===== src/rtl/cd_time_setter.sv =====
// cd_time_setter: button-driven hh:mm:ss editor for the countdown timer.
//
// A rising edge on btn_set enters EDIT; btn_next cycles the selected field
// (SS -> MM -> HH); btn_up / btn_down step the selected field with per-field
// wrap-around and no carry into neighbouring fields. A second btn_set edge
// commits: the FSM passes through LOAD for one cycle, and at the end of that
// cycle tar_sec is loaded and init_en pulses for one clock.
//
// Optional feature (macro CD_SETTER_AUTOREPEAT_EN): holding btn_up or btn_down
// alone in EDIT steps once on the edge, once after REPEAT_DELAY cycles, then
// every REPEAT_RATE cycles until release.
//
// Ports:
//   clk        system clock, posedge
//   rst        synchronous active-high reset
//   btn_set    debounced level, edge enters / commits edit
//   btn_next   debounced level, edge selects next field
//   btn_up     debounced level, edge increments selected field
//   btn_down   debounced level, edge decrements selected field
//   tar_sec    committed target in seconds (hh*3600 + mm*60 + ss)
//   init_en    one-cycle load strobe, coincident with a new tar_sec
//   editing    high while in EDIT
//   field_sel  0 = SS, 1 = MM, 2 = HH
//   hh/mm/ss   current edit registers for the display
module cd_time_setter #(
    parameter int unsigned REPEAT_DELAY = 50_000_000,
    parameter int unsigned REPEAT_RATE  = 10_000_000
) (
    input  logic        clk,
    input  logic        rst,
    input  logic        btn_set,
    input  logic        btn_next,
    input  logic        btn_up,
    input  logic        btn_down,
    output logic [16:0] tar_sec,
    output logic        init_en,
    output logic        editing,
    output logic [1:0]  field_sel,
    output logic [4:0]  hh,
    output logic [5:0]  mm,
    output logic [5:0]  ss
);

    localparam logic [1:0] ST_IDLE = 2'd0;
    localparam logic [1:0] ST_EDIT = 2'd1;
    localparam logic [1:0] ST_LOAD = 2'd2;

    localparam logic [1:0] FLD_SS = 2'd0;
    localparam logic [1:0] FLD_MM = 2'd1;
    localparam logic [1:0] FLD_HH = 2'd2;

    logic [1:0]  state_q, state_d;
    logic        set_prev, next_prev, up_prev, down_prev;
    logic        set_e, next_e, up_e, down_e;
    logic        step_up, step_dn;
    logic [16:0] tar_sec_d;
    logic        init_en_d, editing_d;
    logic [1:0]  field_sel_d;
    logic [4:0]  hh_d;
    logic [5:0]  mm_d, ss_d;

`ifdef CD_SETTER_AUTOREPEAT_EN
    localparam int unsigned RPT_MAX = (REPEAT_DELAY > REPEAT_RATE) ? REPEAT_DELAY : REPEAT_RATE;
    localparam int unsigned CNT_W   = $clog2(RPT_MAX + 1);

    logic [CNT_W-1:0] rpt_cnt_q, rpt_cnt_d;
    logic             rpt_armed_q, rpt_armed_d;
    logic             rpt_fire;
`endif

    // Rising edges from the registered previous levels.
    assign set_e  = btn_set  & ~set_prev;
    assign next_e = btn_next & ~next_prev;
    assign up_e   = btn_up   & ~up_prev;
    assign down_e = btn_down & ~down_prev;

    // Next-state and next-output logic.
    always_comb begin
        state_d     = state_q;
        tar_sec_d   = tar_sec;
        init_en_d   = 1'b0;
        editing_d   = 1'b0;
        field_sel_d = field_sel;
        hh_d        = hh;
        mm_d        = mm;
        ss_d        = ss;
        step_up     = up_e & ~down_e;
        step_dn     = down_e & ~up_e;

`ifdef CD_SETTER_AUTOREPEAT_EN
        // Repeat timer runs only while exactly one of up/down is held in EDIT.
        rpt_cnt_d   = '0;
        rpt_armed_d = 1'b0;
        rpt_fire    = 1'b0;
        if ((state_q == ST_EDIT) && (btn_up ^ btn_down) && !set_e) begin
            if (up_e | down_e) begin
                rpt_cnt_d = '0;
            end else if (!rpt_armed_q) begin
                if (rpt_cnt_q == CNT_W'(REPEAT_DELAY - 1)) begin
                    rpt_fire    = 1'b1;
                    rpt_armed_d = 1'b1;
                end else begin
                    rpt_cnt_d = rpt_cnt_q + CNT_W'(1);
                end
            end else begin
                rpt_armed_d = 1'b1;
                if (rpt_cnt_q == CNT_W'(REPEAT_RATE - 1)) begin
                    rpt_fire = 1'b1;
                end else begin
                    rpt_cnt_d = rpt_cnt_q + CNT_W'(1);
                end
            end
        end
        step_up = step_up | (rpt_fire & btn_up);
        step_dn = step_dn | (rpt_fire & btn_down);
`endif

        case (state_q)
            ST_IDLE: begin
                if (set_e) begin
                    state_d     = ST_EDIT;
                    editing_d   = 1'b1;
                    field_sel_d = FLD_SS;
                end
            end
            ST_EDIT: begin
                if (set_e) begin
                    // Commit wins; same-cycle steps and field moves are dropped.
                    state_d = ST_LOAD;
                end else begin
                    editing_d = 1'b1;
                    case (field_sel)
                        FLD_SS: begin
                            if (step_up)      ss_d = (ss == 6'd59) ? 6'd0  : ss + 6'd1;
                            else if (step_dn) ss_d = (ss == 6'd0)  ? 6'd59 : ss - 6'd1;
                        end
                        FLD_MM: begin
                            if (step_up)      mm_d = (mm == 6'd59) ? 6'd0  : mm + 6'd1;
                            else if (step_dn) mm_d = (mm == 6'd0)  ? 6'd59 : mm - 6'd1;
                        end
                        FLD_HH: begin
                            if (step_up)      hh_d = (hh == 5'd23) ? 5'd0  : hh + 5'd1;
                            else if (step_dn) hh_d = (hh == 5'd0)  ? 5'd23 : hh - 5'd1;
                        end
                        default: ;
                    endcase
                    // Field advances after the step lands on the old field.
                    if (next_e) begin
                        field_sel_d = (field_sel == FLD_HH) ? FLD_SS : field_sel + 2'd1;
                    end
                end
            end
            ST_LOAD: begin
                state_d   = ST_IDLE;
                tar_sec_d = 17'(hh) * 17'd3600 + 17'(mm) * 17'd60 + 17'(ss);
                init_en_d = 1'b1;
            end
            default: begin
                state_d = ST_IDLE;
            end
        endcase
    end

    // State, edge-detect and output registers.
    always_ff @(posedge clk) begin
        if (rst) begin
            state_q   <= ST_IDLE;
            set_prev  <= 1'b0;
            next_prev <= 1'b0;
            up_prev   <= 1'b0;
            down_prev <= 1'b0;
            tar_sec   <= '0;
            init_en   <= 1'b0;
            editing   <= 1'b0;
            field_sel <= FLD_SS;
            hh        <= '0;
            mm        <= '0;
            ss        <= '0;
        end else begin
            state_q   <= state_d;
            set_prev  <= btn_set;
            next_prev <= btn_next;
            up_prev   <= btn_up;
            down_prev <= btn_down;
            tar_sec   <= tar_sec_d;
            init_en   <= init_en_d;
            editing   <= editing_d;
            field_sel <= field_sel_d;
            hh        <= hh_d;
            mm        <= mm_d;
            ss        <= ss_d;
        end
    end

`ifdef CD_SETTER_AUTOREPEAT_EN
    // Auto-repeat timer registers.
    always_ff @(posedge clk) begin
        if (rst) begin
            rpt_cnt_q   <= '0;
            rpt_armed_q <= 1'b0;
        end else begin
            rpt_cnt_q   <= rpt_cnt_d;
            rpt_armed_q <= rpt_armed_d;
        end
    end
`endif

endmodule


===== config.mk =====
export PLATFORM = asap7
export DESIGN_NAME = cd_time_setter
export DESIGN_NICKNAME = d
export VERILOG_FILES = /design/src/rtl/cd_time_setter.sv
export SDC_FILE = /design/constraint.sdc
export NUM_CORES = 1
export LEC_CHECK = 0
export ABC_AREA = 1
export BUFFER_PORTS_ARGS = -buffer_cell BUFx2_ASAP7_75t_R
export CAP_MARGIN = 5
export CELL_PAD_IN_SITES_DETAIL_PLACEMENT = 2
export CELL_PAD_IN_SITES_GLOBAL_PLACEMENT = 2
export CORE_ASPECT_RATIO = 0.6
export CORE_MARGIN = 1.2
export CORE_UTILIZATION = 41
export CORNER = WC
export DETAILED_ROUTE_END_ITERATION = 7
export HOLD_SLACK_MARGIN = 15.0
export PLACE_DENSITY_LB_ADDON = 0.15
export SLEW_MARGIN = 20
export SYNTH_ARGS = -nofsm -noshare
export SYNTH_HDL_FRONTEND = slang
export SYNTH_SLANG_ARGS = --single-unit

===== constraint.sdc =====
# times in ps, capacitances in fF
create_clock -name clk -period 1740 [get_ports clk]
set_input_delay 0 -clock clk [delete_from_list [all_inputs] [get_ports clk]]
set_output_delay 0 -clock clk [all_outputs]
set_load 5 [all_outputs]

After elaboration in Yosys (flattened, before gate mapping)
Index checks and enable logic that the tools add are counted.

word-level totals
  bits in registers = 44
  word-level logic and storage cells = 83
  input port bits = 6

cells by class
  mux-type cells = 24
  $mul = 2
  bitwise operators = 13
  reductions and logical operators = 12
  add/subtract/negate cells = 9
  equality and inequality tests = 11

operators with widths
  kind                                               number
  2-to-1 mux 6 bit                                   8
  2-to-1 mux 5 bit                                   4
  adder 17 x 12 -> 17 bit                            1
  adder 17 x 6 -> 17 bit                             1
  AND reduction 4 bit                                4
  multiplier 5 x 8 -> 13 bit, second input constant  1
  adder 6 x 1 -> 6 bit, second input constant        2
  == test 6 bit, second input constant               2
  zero test 6 bit                                    2
  2-to-1 mux 2 bit                                   6
  subtractor 6 x 1 -> 6 bit, second input constant   2
  multiplier 6 x 4 -> 10 bit, second input constant  1
  inequality test 2 bit, second input constant       4
  one-hot mux 2 bit (2 select lines)                 2
  inverter 1 bit                                     7
  AND 1 bit                                          6
  adder 5 x 1 -> 5 bit, second input constant        1
  == test 5 bit, second input constant               1
  zero test 5 bit                                    1
  subtractor 5 x 1 -> 5 bit, second input constant   1
  == test 2 x 1 -> 1 bit, second input constant      2
  == test 2 bit, second input constant               2
  zero test 2 bit                                    2
  nonzero test 2 bit                                 2
  other kinds (4)                                    6

Depth between registers and ports, before layout
Gate-level depths: netlist of run 1.

  depth after elaboration = 6
  mapped depth = 22
  gate-level depth less buffers = 21

Worst setup path before layout of run 1
OpenSTA, ideal clock, no wires.

  path type = register -> register
  start point = reg mm[4]
  end point = reg tar_sec[13]
  required time = 1710.0 ps
  setup slack = 764.1 ps
  arrival time = 945.9 ps
  period minus slack after synthesis = 975.9 ps
  path buffers = 1
  stages on the path, launching flop included = 20
  cell sequence = DFFHQNx1 -> BUFx8 -> INVx1 -> FAx1 -> FAx1 -> NOR2x1 -> NOR2x1 -> INVx1 -> AOI21x1 -> AOI21x1 -> NAND2x1 -> AOI21x1 -> NAND3x1 -> NAND2x1 -> NOR2x1 -> INVx1 -> OAI21x1 -> AOI21x1 -> OR2x2 -> AOI21x1

on the way
  word-level cells in the longest chain between the ends = 3

ends and longest elaborated chain
  element                     RTL line  RTL
  start: declaration          40        output logic [5:0] mm,
  start signal: assignment    190       mm <= mm_d;
  multiplier 6 x 4 -> 10 bit  155       tar_sec_d = 17'(hh) * 17'd3600 + 17'(mm) * 17'd60 + 17'(ss);
  adder 17 x 12 -> 17 bit     155
  adder 17 x 6 -> 17 bit      155
  end signal: assignment      185       tar_sec <= tar_sec_d;
  end: declaration            35        output logic [16:0] tar_sec,

Every way passes these cells.
A chain may end at the register's enable or synchronous reset.

Worst setup path after layout of run 1
  start point = reg mm[4]
  end point = reg tar_sec[14]

Same word-level chain as after synthesis.

==> results of run 1 <==
[per-layer routing]
metal | vias to the layer above | wire length [um]
M7 | - | 0
M4 | 29 | 79
M6 | 0 | 0
M3 | 163 | 677
M2 | 2688 | 722
M5 | 0 | 22
M1 | 1893 | -
[kinds of logic (layout without fill, tap and decap cells)]
group,Yosys count,after routing
fa+ha+maj,12,12
simple gates,168,168
flops,44,44
xor+xnor,25,25
compound gates,185,185
buf+inv,132,178
[where the power goes]
group          internal [mW]  total, mW  switching [mW]
logic                0.00507     0.0127         0.00680
clock network        0.00511     0.0146         0.00944
registers             0.0245     0.0253        0.000703
total                 0.0347     0.0526          0.0169
[worst paths after layout]
kind	start	end	depth (start not counted)
worst max-delay path	mm[4]	tar_sec[14]	18
worst min-delay path	btn_down	down_prev	5
worst max register to register	mm[4]	tar_sec[14]	18
worst min register to register	tar_sec[4]	tar_sec[4]	1
[worst register-to-register path, delay by kind of cell, from the launching register on]
family                   cells  stage delay (ps)
AND/OR/NAND/NOR              9              369
adder cells (fa/ha/maj)      2              221
flip-flops                   1              147
AO/OA/AOI/OAI                5              151
buffers and inverters        2              137
[sequential cells by signal (all words and copies together), names as in the netlist]
name	flops
hh	5
next_prev	1
ss	6
tar_sec	17
state_q	2
editing	1
init_en	1
field_sel	2
up_prev	1
mm	6
down_prev	1
set_prev	1
[what timing repair did]
action	in CTS	in global routing
hold buffers	17	0
gates resized for setup	0	0
hold endpoints to repair	22	0
[per-stage QoR]
step                      std cells  power (mW)  cell area (sq um)  hold WS (ps)  setup slack (ps)
after CTS                       680     0.05281              68.56         15.40             637.6
after floorplan                 566     0.03687              63.58         8.121             764.1
after global routing            682     0.05435              68.70         17.94             630.2
final                           682     0.05258              68.70         19.90             696.2
after global placement          655     0.03836              66.25         36.10             680.4
after detailed placement        655     0.03851              66.27         37.86             642.7
[layout by cell type (no fill, tap or decap), types with 5 or more instances in the layout]
cell | synthesis | layout
NOR2x1 | 37 | 37
FAx1 | 10 | 10
BUFx2 | 16 | 63
NAND2x2 | 5 | 5
INVx1 | 95 | 94
OR3x1 | 11 | 11
NAND3x1 | 12 | 12
DFFHQNx1 | 44 | 44
BUFx4 | 1 | 5
OA211x2 | 7 | 7
AO21x1 | 39 | 39
AND3x1 | 16 | 16
OA21x2 | 36 | 36
OAI21x1 | 38 | 38
INVx2 | 7 | 8
AND2x2 | 26 | 26
AOI21x1 | 58 | 58
XOR2x2 | 22 | 22
NAND2x1 | 46 | 46
[final cells by class]
class / instances / share of cell area, %
inverters: 107 / 7.513
repair buffers: 63 / 6.685
clock buffers: 5 / 0.7428
flip-flops and latches: 44 / 18.68
well taps: 70 / 2.971
clock inverters: 3 / 0.7852
multi-input cells: 390 / 62.63
==> flow_summary.json, run 1 <==
{
  "status": "completed",
  "synthesis.area_sq_um": 63.58,
  "grt_overflow_total": 0,
  "post-cts-setup-buffers": 0,
  "gp_congestion": 0.5414,
  "worstPathCellList": "INVx1 -> FAx1 -> FAx1 -> NOR2x1 -> NOR2x1 -> INVx1 -> AOI21x1 -> AOI21x1 -> NAND2x1 -> AOI21x1 -> NAND3x1 -> NAND2x1 -> NOR2x2 -> NAND2x1 -> NOR3x1 -> NOR2x1 -> AOI21x1 -> AOI21x1",
  "antenna_cells": 0,
  "use_m2_pct": 21.75,
  "arrival_ps": 1109,
  "gr-max-usage-layer": "M2",
  "wl_per_cell_um": 2.202,
  "wirelength_mm": 1.502,
  "dieArea_sq_um": 222.6,
  "crit_type": "reg -> reg",
  "slew_headroom_pct": 27.08,
  "grt_pass1_vias": 4753,
  "rsz0062_at_grt": "false",
  "drive_gt1_share_pct": 31.37,
  "ff2ff_setup_slack_ps": 696,
  "ys.flop_type": "DFFHQNx1",
  "post_synth_and_or_nand_nor_area_fraction_pct": 25.77,
  "clock_tree.root_cell": "BUFx4",
  "yosys.area_share.xor_xnor_pct": 6.329,
  "p_leak_nw": 983.3,
  "n_fill_cell": 1073,
  "ir_drop_uv": 362.9,
  "regArea_sq_um": 12.83,
  "hpwlAfterDp_mm": 1.219,
  "synth_largest_area_cell": "DFFHQNx1",
  "cts.path.max_buffers": 2,
  "synth_warnings": 1,
  "grt_pass1_wl_mm": 2.448,
  "period_needed_ps": 1044,
  "synth_comb_area_leader": "compound AO/OA/AOI/OAI gates",
  "synth_fp_nets": 582,
  "ys_seq_area_share_pct": 20.18,
  "cp-end-kind": "register",
  "path_delay_family": "simple AND/OR/NAND/NOR gates",
  "synth_area_per_cell_sq_um": 0.1123,
  "cp_data_required_time_ps": 1805,
  "drtIter0Drc": 97,
  "design.core.area_sq_um": 151.0,
  "tightest_slew_ps": 233.3,
  "num_rows": 35,
  "fin_util_pct": 45.48,
  "synth_fa_ha_area_share_pct": 3.623,
  "io_pins": 44,
  "cts-htree-levels": 2,
  "drt_pass1_iterations": 4,
  "crit_top_cell": "AOI21x1",
  "worstPathMaxFanout": 7,
  "async_flop_share_pct": 0,
  "grt_start_max_net_pins": 26,
  "power_density_mw_per_mm2": 765.3,
  "finalHoldViolCount": 0,
  "die_h_um": 12.05,
  "numPortBuffers": 43,
  "cp_slowest_cell": "DFFHQNx1",
  "grt_usage_pct": 8.359,
  "clk_latency_ps": 88,
  "multi_input_area_sq_um": 43.03,
  "die_w_um": 18.48,
  "synth-compound-area-share_pct": 31.94,
  "via_per_inst": 6.999,
  "synth.distinct_cells": 43,
  "report.final.slew_viol_count": 0,
  "critical_path_buf_inv_count": 2,
  "start_util_pct": 42.09,
  "clock_skew_ps": 8.145,
  "fmax_mhz": 958.1,
  "syn_inst": 566,
  "cap_violations": 0,
  "ys_top_cells_by_count": "INVx1 (95), AOI21x1 (58), NAND2x1 (46)",
  "yosys-top-cells-area": "DFFHQNx1 (20%), AOI21x1 (11%), OAI21x1 (7.0%)",
  "use_m3_pct": 15.75,
  "slowest_delay_ps": 147,
  "cts_tree": "done",
  "setup_tns_ps": 0,
  "post-route-period-util_pct": 59.99,
  "synth_seq_cells": 44,
  "start_kind": "register",
  "nNetsFinal": 627,
  "hp-class": "in -> reg",
  "synth_top_area_share_pct": 20.18,
  "ant_nets": 0,
  "synth_most_common_cell": "INVx1",
  "cts.sinks": 44,
  "vias": 4773,
  "clkSlewWorstSetupHoldPaths_ps": 49,
  "grtUsagem4_pct": 1.901,
  "drcViolationCount": 0,
  "area_growth_pct": 8.049,
  "cts_buffers": 5,
  "setup_viol": 0
}
(Power assumes the default switching activity.)
==> inputs of run 2 (changes only) <==
--- a/config.mk
+++ b/config.mk
@@ -5,14 +5,14 @@
 export SDC_FILE = /design/constraint.sdc
 export NUM_CORES = 1
 export LEC_CHECK = 0
-export ABC_AREA = 1
+export ABC_AREA = 0
 export BUFFER_PORTS_ARGS = -buffer_cell BUFx2_ASAP7_75t_R
 export CAP_MARGIN = 5
 export CELL_PAD_IN_SITES_DETAIL_PLACEMENT = 2
 export CELL_PAD_IN_SITES_GLOBAL_PLACEMENT = 2
 export CORE_ASPECT_RATIO = 0.6
 export CORE_MARGIN = 1.2
-export CORE_UTILIZATION = 41
+export CORE_UTILIZATION = 39
 export CORNER = WC
 export DETAILED_ROUTE_END_ITERATION = 7
 export HOLD_SLACK_MARGIN = 15.0
==> constraint.sdc (replaced) <==
# times in ps, capacitances in fF
create_clock -name clk -period 1060 [get_ports clk]
set_input_delay 0 -clock clk [delete_from_list [all_inputs] [get_ports clk]]
set_output_delay 0 -clock clk [all_outputs]
set_load 5 [all_outputs]
==> run 2 against run 1 <==
Effect of this change:
- total power grew 45%
- flip-flop and latch count unchanged
- die area is 3.1% lower
- utilization shrank 2.1 points
- combinational power rose by 8%
- area after synthesis shrank 8.4%
- critical path type unchanged
- via count down 9.4%
==> flow_summary.json, run 2 <==
{
  "die_h_um": 11.87,
  "post-route-period-util_pct": 93.01,
  "cap_violations": 0,
  "gp_congestion": 0.5736,
  "switching_share_pct": 28.80,
  "synth_top_area_share_pct": 22.03,
  "start_kind": "register",
  "dieArea_sq_um": 215.7,
  "crit_type": "reg -> reg",
  "fmax_mhz": 1014,
  "r2r-start": "mm[2]",
  "synth.distinct_cells": 36,
  "num_rows": 34,
  "synth_most_common_cell": "INVx1",
  "p_seq_share_pct": 53.9,
  "crit_start": "mm[2]",
  "final_area_sq_um": 62.64,
  "ant_nets": 0,
  "ys.flop_type": "DFFHQNx1",
  "drive_gt1_share_pct": 44.26,
  "grt_pass1_vias": 4123,
  "design.core.area_sq_um": 144.3,
  "power_density_mw_per_mm2": 1219,
  "wl_per_cell_um": 2.279,
  "via_per_inst": 7.220,
  "cts.path.max_buffers": 2,
  "p_int_uw": 53.42,
  "ctsResizeCount": 0,
  "start_util_pct": 40.38,
  "layout_common_cells": "BUFx2 (71), INVx1 (58), AO21x1 (46), DFFHQNx1 (44), XNOR2x2 (33)",
  "synth_fp_nets": 515,
  "numPortBuffers": 43,
  "n_fill_cell": 950,
  "clkSlewWorstSetupHoldPaths_ps": 42,
  "nNetsFinal": 546,
  "top_register": "tar_sec",
  "final_common_cell": "BUFx2",
  "status": "completed",
  "reg2reg_to": "tar_sec[13]",
  "cp-end-kind": "register",
  "ir_drop_uv": 692.8,
  "io_pins": 44,
  "synthesis.area_sq_um": 58.25,
  "finalHoldViolCount": 0,
  "arrival_ps": 1052,
  "antenna_cells": 0,
  "tightest_slew_ps": 208.9,
  "die_w_um": 18.18,
  "drt_pass1_iterations": 3,
  "cts.sinks": 44,
  "grt_usage_pct": 7.780,
  "reg2regPathDepth": 15,
  "synth_area_per_cell_sq_um": 0.1167,
  "period_needed_ps": 985.9,
  "drtIter0Drc": 77,
  "drcViolationCount": 0,
  "yosys-top-cells-area": "DFFHQNx1 (22%), XNOR2x2 (9.1%), AO21x1 (6.9%)",
  "setup_tns_ps": 0,
  "cts-htree-levels": 2,
  "clkPwrFrac_pct": 28.2,
  "instances_no_fill": 599,
  "clock_skew_ps": 6.103,
  "async_flop_share_pct": 0,
  "cp-endpoint": "tar_sec[13]",
  "grt_pass1_wl_mm": 2.149,
  "largest_reg_flops": 17,
  "grt_overflow_total": 0,
  "grt_start_max_net_pins": 29,
  "ys_seq_area_share_pct": 22.03,
  "cts_tree": "done",
  "clock_tree.root_cell": "BUFx4",
  "cp_data_required_time_ps": 1126,
  "switchingPower_uw": 21.99,
  "wirelength_mm": 1.365,
  "placed_cell_area_sq_um": 60.58,
  "setup_viol": 0,
  "placed_cells": 573,
  "worstPathMaxFanout": 14,
  "rsz0062_at_grt": "false",
  "top_regs": "tar_sec (17), mm (6), ss (6)",
  "combPwrFrac_pct": 17.9,
  "clk_latency_ps": 85,
  "ff2ff_setup_slack_ps": 74,
  "synth_seq_cells": 44,
  "ys_top_cells_by_count": "INVx1 (61), AO21x1 (46), DFFHQNx1 (44)",
  "vias": 4325,
  "hp-class": "in -> reg",
  "p_leak_nw": 953.1,
  "slew_headroom_pct": 34.73,
  "report.final.slew_viol_count": 0,
  "area_growth_pct": 7.535,
  "hpwlAfterDp_mm": 1.079,
  "syn_inst": 499,
  "cts_buffers": 5,
  "synth_largest_area_cell": "DFFHQNx1",
  "synth_warnings": 1,
  "fin_util_pct": 43.42
}
run 2: cell count changes after synthesis, moves of 9 or more:
cell	before	now
XOR2x2	22	9
AOI21x1	58	7
XNOR2x2	2	33
NOR2x1	37	16
NAND2x1	46	29
NAND3x1	12	2
INVx1	95	61
BUFx2	16	41
OR3x1	11	20
OA211x2	7	26
OAI21x1	38	12
run 2: metal layers:
metal / GRT usage [%] / up-vias / wire (um)
M1: - / 1698 / -
M2: 20.20 / 2454 / 666
M3: 14.46 / 146 / 598
M4: 2.051 / 27 / 75
M5: 0.9524 / 0 / 24
M6: 0 / 0 / 0
M7: 0 / - / 0
run 2: repair_timing:
item | CTS | global route
endpoints found under the setup margin | 0 | 3
endpoints found under the hold margin | 12 | 0
setup buffers | 0 | 2
hold buffers | 16 | 0
run 2: cell type report:
cell class	count	area [sq um]	share of cell area, %
clock buffers	5	0.5103	0.8147
flip-flops and latches	44	12.83	20.48
well taps	68	1.983	3.166
inverters	61	2.741	4.376
clock inverters	3	0.2187	0.3492
multi-input cells	345	39.00	62.27
repair buffers	73	5.351	8.543
run 2: power by group through the flow:
stage               Sequential [mW]  Clock, mW  Combinational [mW]
floorplan                    0.0421          0              0.0121
global placement             0.0428          0              0.0128
detailed placement           0.0429          0              0.0129
CTS                          0.0412     0.0218              0.0137
global route                 0.0413     0.0231              0.0144
finish                       0.0412     0.0215              0.0137
run 2: metrics by stage:
| step | total power, mW | hold WS [ps] | worst slack [ps] |
|---|---|---|---|
| 3_5_place_dp | 0.05576 | 37.98 | 43.34 |
| 2_1_floorplan | 0.05418 | 9.625 | 0.9903 |
| 3_3_place_gp | 0.05563 | 37.80 | 47.25 |
| 5_1_grt | 0.07875 | 20.00 | 28.31 |
| 4_1_cts | 0.07673 | 18.05 | 10.69 |
| 6_report | 0.07637 | 19.44 | 74.09 |
run 2: worst max-delay path: stages (launching register included):
cell	delay (ps)
DFFHQNx1	113
BUFx2	78
AND3x1	66
XNOR2x2	69
FAx1	139
FAx1	72
INVx1	41
FAx1	51
INVx1	24
MAJx2	47
AO221x1	54
OA211x2	58
OR3x1	48
OA21x2	42
AOI211x1	20
AO32x1	42
run 2: kinds of logic after synthesis:
family          synth area share [%]
compound gates                 27.86
simple gates                   21.78
buf+inv                        11.01
xor+xnor                       12.47
flops                          22.03
fa+ha+maj                      4.856
run 2: worst min path at each step:
stage / start / endpoint / slack (ps) / cells after the start
2_1_floorplan: btn_down / down_prev / 10 / 1
3_3_place_gp: btn_next / next_prev / 38 / 2
3_5_place_dp: btn_next / next_prev / 38 / 2
4_1_cts: rst / ss[5] / 18 / 5
5_1_grt: btn_next / next_prev / 20 / 5
6_report: rst / ss[5] / 19 / 5
